File: config.mk
export PLATFORM = ihp-sg13g2
export DESIGN_NAME = uart_transmitter
export DESIGN_NICKNAME = d
export VERILOG_FILES = /design/src/rtl/uart_pkg.sv /design/src/rtl/uart_tx_fifo.sv /design/src/rtl/uart_transmitter.sv
export SDC_FILE = /design/constraint.sdc
export NUM_CORES = 1
export LEC_CHECK = 0
export BUFFER_PORTS_ARGS = -buffer_cell sg13g2_buf_2
export CAP_MARGIN = 20
export CORE_MARGIN = 35
export CORE_UTILIZATION = 55
export CTS_CLUSTER_SIZE = 7
export DETAILED_ROUTE_END_ITERATION = 7
export PLACE_DENSITY = 0.83
export SLEW_MARGIN = 20
export SYNTH_ARGS = -nofsm -noshare
export SYNTH_HDL_FRONTEND = slang
export SYNTH_SLANG_ARGS = --single-unit
File: constraint.sdc
create_clock -name clk -period 3.6 [get_ports clk]
set_clock_uncertainty 0.2 [all_clocks]
set_input_delay 1.08 -clock clk [delete_from_list [all_inputs] [get_ports clk]]
set_output_delay 1.08 -clock clk [all_outputs]
set_load 0.01 [all_outputs]
File: src/rtl/uart_pkg.sv
// Shared UART transmitter definitions: FSM state encoding, default baud
// divisor and the fixed 8N1 frame constants.
package uart_pkg;

    localparam int DEFAULT_CLKS_PER_BIT = 434;
    localparam int DATA_BITS            = 8;
    localparam int STOP_BITS            = 1;

    typedef logic [1:0] tx_state_t;

    localparam tx_state_t ST_IDLE  = 2'd0;
    localparam tx_state_t ST_START = 2'd1;
    localparam tx_state_t ST_DATA  = 2'd2;
    localparam tx_state_t ST_STOP  = 2'd3;

endpackage

File: src/rtl/uart_tx_fifo.sv
// Byte buffer feeding the UART transmitter; power-of-two depth so the
// pointers wrap naturally.
module uart_tx_fifo
    import uart_pkg::*;
#(
    parameter  int FIFO_DEPTH = 4,
    parameter  int WIDTH      = DATA_BITS,
    localparam int PTR_W      = $clog2(FIFO_DEPTH),
    localparam int CNT_W      = $clog2(FIFO_DEPTH + 1)
) (
    input  logic             clk,
    input  logic             rst_n,
    input  logic             push,
    input  logic [WIDTH-1:0] push_data,
    input  logic             pop,
    output logic [WIDTH-1:0] pop_data,
    output logic             full,
    output logic             empty,
    output logic [CNT_W-1:0] count
);

    logic [WIDTH-1:0] mem [FIFO_DEPTH];
    logic [PTR_W-1:0] wr_ptr;
    logic [PTR_W-1:0] rd_ptr;
    logic             push_ok;
    logic             pop_ok;

    assign full     = (count == CNT_W'(FIFO_DEPTH));
    assign empty    = (count == '0);
    assign push_ok  = push && !full;
    assign pop_ok   = pop && !empty;
    assign pop_data = mem[rd_ptr];

    // Storage is not reset; the pointers and count define what is valid.
    always_ff @(posedge clk) begin
        if (push_ok) begin
            mem[wr_ptr] <= push_data;
        end
    end

    always_ff @(posedge clk or negedge rst_n) begin
        if (!rst_n) begin
            wr_ptr <= '0;
            rd_ptr <= '0;
            count  <= '0;
        end else begin
            if (push_ok) begin
                wr_ptr <= wr_ptr + 1'b1;
            end
            if (pop_ok) begin
                rd_ptr <= rd_ptr + 1'b1;
            end
            case ({push_ok, pop_ok})
                2'b10:   count <= count + 1'b1;
                2'b01:   count <= count - 1'b1;
                default: count <= count;
            endcase
        end
    end

endmodule

File: src/rtl/uart_transmitter.sv
// Buffered 8N1 UART transmitter: bytes queue in a small FIFO and are
// serialised LSB first, back to back with no idle gap when more are waiting.
module uart_transmitter
    import uart_pkg::*;
#(
    parameter int CLKS_PER_BIT = DEFAULT_CLKS_PER_BIT,
    parameter int FIFO_DEPTH   = 4
) (
    input  logic       clk,
    input  logic       rst_n,
    input  logic [7:0] data_in,
    input  logic       data_in_valid,
    output logic       data_in_ready,
    output logic       uart_txd,
    output logic       busy
);

    localparam int CNT_W  = (CLKS_PER_BIT > 1) ? $clog2(CLKS_PER_BIT) : 1;
    localparam int FCNT_W = $clog2(FIFO_DEPTH + 1);

    localparam logic [CNT_W-1:0] BIT_LAST  = CNT_W'(CLKS_PER_BIT - 1);
    localparam logic [2:0]       DATA_LAST = 3'(DATA_BITS - 1);
    localparam logic [2:0]       STOP_LAST = 3'(STOP_BITS - 1);

    tx_state_t         state;
    logic [CNT_W-1:0]  bit_cnt;
    logic [2:0]        bit_idx;
    logic [7:0]        shift_reg;
    logic              ready_en;
    logic              bit_end;
    logic              push;
    logic              pop;
    logic              fifo_full;
    logic              fifo_empty;
    logic [FCNT_W-1:0] fifo_count;
    logic [7:0]        fifo_dout;

    uart_tx_fifo #(
        .FIFO_DEPTH (FIFO_DEPTH),
        .WIDTH      (8)
    ) u_fifo (
        .clk       (clk),
        .rst_n     (rst_n),
        .push      (push),
        .push_data (data_in),
        .pop       (pop),
        .pop_data  (fifo_dout),
        .full      (fifo_full),
        .empty     (fifo_empty),
        .count     (fifo_count)
    );

    // ready_en keeps the input closed while in reset and opens it on the first edge after.
    assign data_in_ready = ready_en && !fifo_full;
    assign push          = data_in_valid && data_in_ready;
    assign bit_end       = (bit_cnt == BIT_LAST);

    always_comb begin
        pop = 1'b0;
        case (state)
            ST_IDLE: pop = !fifo_empty;
            ST_STOP: pop = bit_end && (bit_idx == STOP_LAST) && !fifo_empty;
            default: pop = 1'b0;
        endcase
    end

    always_ff @(posedge clk or negedge rst_n) begin
        if (!rst_n) begin
            state     <= ST_IDLE;
            bit_cnt   <= '0;
            bit_idx   <= '0;
            shift_reg <= '0;
        end else begin
            bit_cnt <= (state == ST_IDLE || bit_end) ? '0 : bit_cnt + 1'b1;
            case (state)
                ST_IDLE: begin
                    if (pop) begin
                        shift_reg <= fifo_dout;
                        state     <= ST_START;
                    end
                end
                ST_START: begin
                    if (bit_end) begin
                        bit_idx <= '0;
                        state   <= ST_DATA;
                    end
                end
                ST_DATA: begin
                    if (bit_end) begin
                        shift_reg <= shift_reg >> 1;
                        if (bit_idx == DATA_LAST) begin
                            bit_idx <= '0;
                            state   <= ST_STOP;
                        end else begin
                            bit_idx <= bit_idx + 3'd1;
                        end
                    end
                end
                ST_STOP: begin
                    if (bit_end) begin
                        if (bit_idx == STOP_LAST) begin
                            bit_idx <= '0;
                            if (pop) begin
                                shift_reg <= fifo_dout;
                                state     <= ST_START;
                            end else begin
                                state <= ST_IDLE;
                            end
                        end else begin
                            bit_idx <= bit_idx + 3'd1;
                        end
                    end
                end
                default: state <= ST_IDLE;
            endcase
        end
    end

    // Line and busy are registered from the current state, so both lag the FSM by one cycle.
    always_ff @(posedge clk or negedge rst_n) begin
        if (!rst_n) begin
            uart_txd <= 1'b1;
            busy     <= 1'b0;
            ready_en <= 1'b0;
        end else begin
            ready_en <= 1'b1;
            busy     <= (state != ST_IDLE) || (fifo_count != '0);
            case (state)
                ST_START: uart_txd <= 1'b0;
                ST_DATA:  uart_txd <= shift_reg[0];
                default:  uart_txd <= 1'b1;
            endcase
        end
    end

endmodule

* Word-level counts from Yosys, hierarchy flattened
Memory sizes are Yosys's and may differ from the RTL's. Index checks and enable logic that the tools add are counted. W data, S select, Z words.
Storage, ports and cells: bits in registers 32, bits in writable memories 32, input port bits 11, output and inout port bits 3, word-level logic and storage cells 77, memories 1
Memory list:
- u_fifo.mem | depth 4, bits a word 8, read ports 1, clocked after memory_dff 0, wr ports 1, line uart_tx_fifo.sv:22 | logic [WIDTH-1:0] mem [FIFO_DEPTH];
Cells by class: add/subtract/negate cells 6, equal/unequal tests 14, mux-type cells 25, reduce and logical (&&, ||, !) cells 21
Operator list (count):
- $mux W8 | 4
- $pmux W8 S3 | 1
- $mux W3 | 5
- $mux W2 | 6
- $ne A2 B2 Y1 const B | 5
- $add A9 B1 Y9 const B | 1
- $eq A9 B9 Y1 const B | 1
- $mux W9 | 1
- $pmux W3 S3 | 1
- $reduce_bool A3 Y1 | 3
- $pmux W2 S4 | 1
- $reduce_and A4 Y1 | 2
- $add A3 B1 Y3 const B | 2
- $eq A2 B2 Y1 const B | 3
- $eq A3 B3 Y1 const B | 2
- $logic_and A1 B1 Y1 | 6
- $logic_not A3 Y1 | 2
- $pmux W3 S2 | 1
- $reduce_and A6 Y1 | 1
- $add A2 B1 Y2 const B | 2
- $eq A2 B1 Y1 const B | 2
- $pmux W1 S2 | 2
- $reduce_bool A2 Y1 | 2
- $mux W1 | 3
- other kinds (5) | 7

* Depth between registers and ports, before layout
Gate-level depths: netlist (run 1).
word-level depth 8, gate-level depth with buffers 6, depth with buffers taken out 5

* By module
From an unflattened synthesis (run 1), not the netlist that was laid out.
Second synthesis, totals: cells, all modules 253, area total of the unflattened synthesis 5668.2 µm²
Modules (own cells, without submodules):
- uart_tx_fifo | instances 1, cells an instance 127, area an instance 3376.6 µm², seq. area each 1910.6 µm²
- uart_transmitter | instances 1, cells an instance 126, area an instance 2291.6 µm², seq. area each 1224.7 µm²

* Worst setup path after synthesis (run 1)
No wires, ideal clock.
path kind input-to-reg, start point in data_in_valid, end point mem u_fifo.mem[0][0], setup time 122 ps, arrival 1804 ps, required time 3278 ps, path slack 1474 ps, cell stages on the path 5, path buffers 0, path through nand2_1 -> a21oi_2 -> inv_1 -> nor3_2 -> mux2_1
On the way: cells in the longest elaborated chain, start to end 4
RTL lines:
- from (decl) | line uart_transmitter.sv:12 | input logic data_in_valid,
- $logic_and A1 B1 Y1 | line uart_transmitter.sv:55 | assign push = data_in_valid && data_in_ready;
- $logic_and A1 B1 Y1 | line uart_tx_fifo.sv:30 | assign push_ok = push && !full;
- $mux W1 | line uart_tx_fifo.sv:36 | if (push_ok) begin
- $mux W1 (implied by the code) | line uart_tx_fifo.sv:37 | mem[wr_ptr] <= push_data;
- to (decl) | line uart_tx_fifo.sv:22
Every way passes these cells.

* Worst setup path after layout (run 1)
start point reg u_fifo.count[0], end point out data_in_ready
On the way: cells in the longest elaborated chain, start to end 3
RTL lines:
- from (decl) | line uart_tx_fifo.sv:19 | output logic [CNT_W-1:0] count
- from (signal assigned) | line uart_tx_fifo.sv:54 | 2'b10: count <= count + 1'b1;
- from (signal assigned) | line uart_tx_fifo.sv:55 | 2'b01: count <= count - 1'b1;
- from (signal assigned) | line uart_tx_fifo.sv:56 | default: count <= count;
- $eq A3 B3 Y1 | line uart_tx_fifo.sv:28 | assign full = (count == CNT_W'(FIFO_DEPTH));
- $logic_not A1 Y1 | line uart_transmitter.sv:54 | assign data_in_ready = ready_en && !fifo_full;
- $logic_and A1 B1 Y1 | line uart_transmitter.sv:54
- to (decl) | line uart_transmitter.sv:13 | output logic data_in_ready,
Every way passes these cells.

==> results of run 1 <==
power by group:
part | internal, mW | switching [mW]
registers | 1.35 | 0.131
clock network | 0.334 | 0.188
logic | 0.316 | 0.172
cells by family after synthesis:
group	after synthesis	share of synthesized area, %
buf+inv	17	2.03
compound gates	21	3.97
xor+xnor	14	3.73
flops	64	57.6
simple gates	59	9.93
mux	59	22.6
other cells	1	0.133
final timing paths:
kind / from / to / slack (ns) / cells past startpoint
max in group asynchronous: rst_n / u_fifo.wr_ptr[1]$_DFFE_PN0P_ / 1.90 / 3
hold / removal: u_fifo.rd_ptr[1]$_DFFE_PN0P_ / u_fifo.rd_ptr[1]$_DFFE_PN0P_ / 0.08 / 1
setup reg to reg: bit_cnt[1]$_DFF_PN0_ / shift_reg[6]$_DFFE_PN0P_ / 2.07 / 5
min in group asynchronous: rst_n / bit_cnt[6]$_DFF_PN0_ / 0.75 / 1
hold reg to reg: u_fifo.rd_ptr[1]$_DFFE_PN0P_ / u_fifo.rd_ptr[1]$_DFFE_PN0P_ / 0.08 / 1
setup / recovery: u_fifo.count[0]$_DFFE_PN0P_ / data_in_ready / 1.44 / 3
layout make-up:
cell class	instances	share of cell area, %
tie	33	3.87
clock buffer	17	6.33
timing repair buffer	22	2.96
sequential	64	50.6
multi-input combinational	153	35.4
inverter	10	0.879
worst register-to-register path: cells and delay by family, from the launching register on:
family	cells	stage delay, ns
AOI/OAI and AO/OA	2	0.41
DFF	1	0.22
muxes	1	0.18
and+or+nand+nor	2	0.40
placed cells by master (no fill, tap or decap), types with 8 or more instances in the layout:
cell type / count
buf_1: 9
buf_2: 13
buf_8: 16
dfrbpq_1: 64
inv_1: 10
mux2_1: 51
mux4_1: 8
nand2_1: 11
nor2_1: 14
o21ai_1: 9
tiehi: 33
xnor2_1: 8
stage by stage:
step | total power, mW | cell area (µm²) | utilization [%]
after floorplan | 1.86 | 5680 | -
after global placement | 1.95 | 5800 | 61.8
after detailed placement | 1.97 | 5800 | 61.8
after CTS | 2.50 | 6190 | 66.0
after global routing | 2.59 | 6190 | 66.0
final | 2.49 | 6190 | 66.0
metal layers:
metal / GRT usage (%) / vias up / share of wire (%)
Metal1: - / 983 / -
Metal2: 9.27 / 821 / 54
Metal3: 6.28 / 20 / 44
Metal4: 0 / 0 / 1.4
Metal5: 0 / - / 0
==> impl_metrics.py, run 1 <==
metrics = {
    "run_status": {
        "failed_checks": "fanout limit",
        "outcome": "finished with violations",
    },
    "layout": {
        "nets": 312,
        "area_delta_synth_final_pct": 13.8,
        "finalNonFillerCells": 299,
        "fillCellCount": 413,
        "multi_input_comb_area_um2": 2190,
        "seqCellArea_um2": 3140,
        "diodes": 0,
        "largest_reg_flops": 32,
        "drive_above_1_share_pct": 12.4,
    },
    "cts": {
        "clock-sinks": 64,
        "h-tree-depth": 4,
        "cts_root_buffer": "buf_4",
        "tritoncts": "done",
        "cts_setup_buffers": 0,
        "numCtsBuffers": 17,
        "clk_pin_slew_worst_paths_ns": 0.03,
        "insertion_delay_ns": 0.33,
        "postCtsResizedCells": 0,
        "clock_path_buffers": 2,
        "cts_hold_buf": 0,
    },
    "sta": {
        "relSlewSlack_pct": 80.1,
        "maxSlewViolCount": 0,
        "finalSetupTns_ns": 0,
        "max_clock_freq_mhz": 464,
        "worst_pin_slew_ns": 0.498,
        "finalCriticalPeriod_ns": 2.16,
        "fin_ws_ns": 1.44,
        "drv_fanout": 1,
        "hold_viol_final": 0,
        "setup_viol": 0,
        "rsz0062_at_grt": "false",
        "finalHoldWorstSlack_ns": 0.0830,
        "min_period_over_period_pct": 59.9,
    },
    "logic_synthesis": {
        "yosys.area.top_type": "dfrbpq_1",
        "synth.distinct_cells": 28,
        "yosysWarnings": 1,
        "ys.flop_type": "dfrbpq_1",
        "postSynthCellCount": 235,
        "ys_seq_area_share_pct": 57.6,
        "avgSynthCellArea_um2": 23.2,
        "syn_area_um2": 5440,
        "synth_area_leaders": "dfrbpq_1, mux2_1, mux4_1, xnor2_1, nor2_1",
        "post-synth-top-area-fraction_pct": 57.6,
        "yosysMostFrequentCell": "dfrbpq_1",
        "synth_seq_cells": 64,
        "synth_common_cells": "dfrbpq_1, mux2_1, nor2_1",
    },
    "detailed_routing": {
        "wl_per_cell_um": 25.1,
        "wirelength_metal2_um": 4080,
        "ant_nets": 0,
        "dr.first_iter.drc_count": 96,
        "vias_per_cell": 6.10,
        "vias": 1824,
        "drtPass1Iterations": 4,
        "routed-wl-metal4_um": 107,
        "drt-total-wl_um": 7510,
        "metal3_length_um": 3310,
        "remaining_drc_errors": 0,
    },
    "global_routing": {
        "first_global_vias": 1989,
        "grt_max_degree": 17,
        "grt_first_pass_wirelength_um": 12200,
        "track_usage_pct": 3.81,
        "gr-total-overflow": 0,
        "antenna_found_initial": 0,
    },
    "die": {
        "die_y_um": 169,
        "die_w_um": 169,
        "rows": 25,
        "tap_cells": 0,
        "num_io_pins": 14,
        "start_util_pct": 58.0,
        "die_area_um2": 28700,
        "fp.coreArea_um2": 9390,
    },
    "power_and_ir_drop": {
        "p_leak_nw": 245,
        "p_per_area_nw_per_um2": 402,
        "irDropWorstVdd_v": 0.00291,
    },
    "critical_path": {
        "worstSetupEndpointType": "primary output",
        "critical_path.top_delay_family": "flip-flops",
        "cp-start-kind": "register",
        "slowest_stage": "dfrbpq_1",
        "required_ns": 2.32,
        "worst-path-buf-inv": 1,
        "worst_ep_arrival_time_ns": 0.88,
        "path_cells": "nor2_1, a21oi_1, buf_2",
        "path_max_fanout": 7,
        "critPathKind": "register to primary output",
        "critPathMaxStageDelay_ns": 0.23,
    },
    "hold_path": {
        "hold_path_class": "register to register",
    },
    "placed_design": {
        "io_buffers": 13,
        "gp_congestion": 0.472,
        "post-place-cells": 282,
        "dpl.hpwl_um": 5480,
        "detailedPlace.worstSlack_ns": 1.25,
    },
    "flow_run": {
        "max_cap_viol_count": 0,
    },
}
(Power assumes the default switching activity.)
==> inputs of run 2 (changes only) <==
Clock period 3.6 ns to 2 ns, I/O delays scaled along.
==> impl_metrics.py, run 2 (same netlist as run 1, synthesis figures left out) <==
metrics = {
    "global_routing": {
        "antenna_found_initial": 0,
        "grt_first_pass_wirelength_um": 12200,
        "gr-total-overflow": 0,
        "track_usage_pct": 3.85,
        "first_global_vias": 1915,
        "grt_max_degree": 17,
    },
    "layout": {
        "seqCellArea_um2": 3140,
        "fillCellCount": 417,
        "layout_commonest_cell": "dfrbpq_1",
        "area_delta_synth_final_pct": 14.2,
        "nets": 315,
        "drive_above_1_share_pct": 12.6,
        "diodes": 0,
        "multi_input_comb_area_um2": 2190,
        "largest_reg_flops": 32,
        "final_cell_mix": "dfrbpq_1, mux2_1, tiehi, buf_8",
    },
    "critical_path": {
        "path_cells": "nor2_1, a21oi_1, buf_2",
        "cp-endpoint": "data_in_ready",
        "slowest_stage": "dfrbpq_1",
        "critPathKind": "register to primary output",
        "cp-start-kind": "register",
        "worst_ep_arrival_time_ns": 0.88,
        "required_ns": 1.20,
        "path_max_fanout": 7,
        "reg2reg_slack_ns": 0.41,
        "reg2regPathDepth": 5,
        "critPathMaxStageDelay_ns": 0.23,
        "timing.rr.end": "shift_reg[0]$_DFFE_PN0P_",
        "cp-startpoint": "u_fifo.count[0]$_DFFE_PN0P_",
        "worstSetupEndpointType": "primary output",
        "r2r-start": "bit_cnt[1]$_DFF_PN0_",
    },
    "placed_design": {
        "io_buffers": 13,
        "gp_congestion": 0.472,
        "dpl.hpwl_um": 5310,
    },
    "sta": {
        "hold_viol_final": 0,
        "worst_pin_slew_ns": 0.413,
        "finalCriticalPeriod_ns": 1.68,
        "rsz0062_at_grt": "false",
        "setup_viol": 0,
        "finalSetupTns_ns": 0,
        "min_period_over_period_pct": 84.0,
        "maxSlewViolCount": 0,
        "drv_fanout": 1,
        "max_clock_freq_mhz": 595,
        "relSlewSlack_pct": 83.5,
    },
    "power_and_ir_drop": {
        "p_per_area_nw_per_um2": 717,
        "power_mw": 4.46,
        "p_leak_nw": 241,
        "irDropWorstVdd_v": 0.00739,
    },
    "detailed_routing": {
        "drtPass1Iterations": 5,
        "routed-wl-metal4_um": 21,
        "remaining_drc_errors": 0,
        "wirelength_metal2_um": 4130,
        "ant_nets": 0,
        "top_layer_used": "Metal4",
        "vias": 1813,
        "dr.first_iter.drc_count": 96,
        "wl_per_cell_um": 24.7,
        "vias_per_cell": 6.00,
        "metal3_length_um": 3310,
        "drt-total-wl_um": 7460,
    },
    "cts": {
        "h-tree-depth": 4,
        "cts_hold_buf": 0,
        "postCtsResizedCells": 0,
        "tritoncts": "done",
        "cts_setup_buffers": 0,
        "numCtsBuffers": 17,
        "clock-sinks": 64,
        "insertion_delay_ns": 0.33,
        "cts_root_buffer": "buf_4",
        "clock_path_buffers": 2,
        "clk_pin_slew_worst_paths_ns": 0.03,
    },
    "die": {
        "die_y_um": 169,
        "fp.coreArea_um2": 9390,
        "die_area_um2": 28700,
        "start_util_pct": 58.0,
        "num_io_pins": 14,
        "die_w_um": 169,
        "tap_cells": 0,
        "rows": 25,
    },
    "flow_run": {
        "max_cap_viol_count": 0,
    },
    "hold_path": {
        "hold_path_class": "register to register",
    },
    "run_status": {
        "outcome": "finished with violations",
        "failed_checks": "fanout limit",
    },
}
[run 2: changes by cell type in the layout (fill, tap and decap cells not counted), sizes merged]
cell | before | now
buf | 39 | 42
[run 2: final cells by class]
class                   instances  area share (%)
clock buffers                  17            6.30
inverters                      10           0.875
multi-input cells             153            35.2
flip-flops and latches         64            50.4
tie cells                      33            3.85
repair buffers                 25            3.33
[run 2: per-stage QoR]
stage | area [µm²] | utilization [%] | hold WS [ns] | setup slack [ns] | instances
floorplan | 5680 | - | 0.0579 | 0.354 | 267
global placement | 5830 | 62.0 | 0.0633 | 0.326 | 285
detailed placement | 5830 | 62.0 | 0.0658 | 0.315 | 285
CTS | 6220 | 66.2 | 0.0743 | 0.302 | 302
global route | 6220 | 66.2 | 0.0884 | 0.222 | 302
finish | 6220 | 66.2 | 0.0759 | 0.320 | 302
[run 2: report_power, final]
| part | switching, mW | internal (mW) |
|---|---|---|
| Combinational | 0.270 | 0.570 |
| Sequential | 0.258 | 2.42 |
| Clock | 0.334 | 0.601 |
[run 2: metal layers]
| metal | vias up | GRT usage [%] |
|---|---|---|
| Metal5 | - | 0 |
| Metal1 | 994 | - |
| Metal3 | 6 | 6.16 |
| Metal4 | 0 | 0 |
| Metal2 | 813 | 9.58 |
[run 2: how the worst min path moves through the flow]
stage	startpoint	end	slack, ns	cells past startpoint
CTS	shift_reg[0]$_DFFE_PN0P_	uart_txd$_DFF_PN1_	0.07	1
global placement	u_fifo.rd_ptr[1]$_DFFE_PN0P_	u_fifo.rd_ptr[1]$_DFFE_PN0P_	0.06	1
detailed placement	u_fifo.rd_ptr[1]$_DFFE_PN0P_	u_fifo.rd_ptr[1]$_DFFE_PN0P_	0.07	1
global route	u_fifo.rd_ptr[1]$_DFFE_PN0P_	u_fifo.rd_ptr[1]$_DFFE_PN0P_	0.09	1
floorplan	shift_reg[0]$_DFFE_PN0P_	uart_txd$_DFF_PN1_	0.06	1
finish	u_fifo.rd_ptr[1]$_DFFE_PN0P_	u_fifo.rd_ptr[1]$_DFFE_PN0P_	0.08	1
[run 2: worst max-delay path: cells and delay by family (launching register included)]
kind | cells | cell delay (ns)
AOI/OAI and AO/OA | 1 | 0.09
and+or+nand+nor | 1 | 0.13
DFF | 1 | 0.23
buffers and inverters | 1 | 0.10
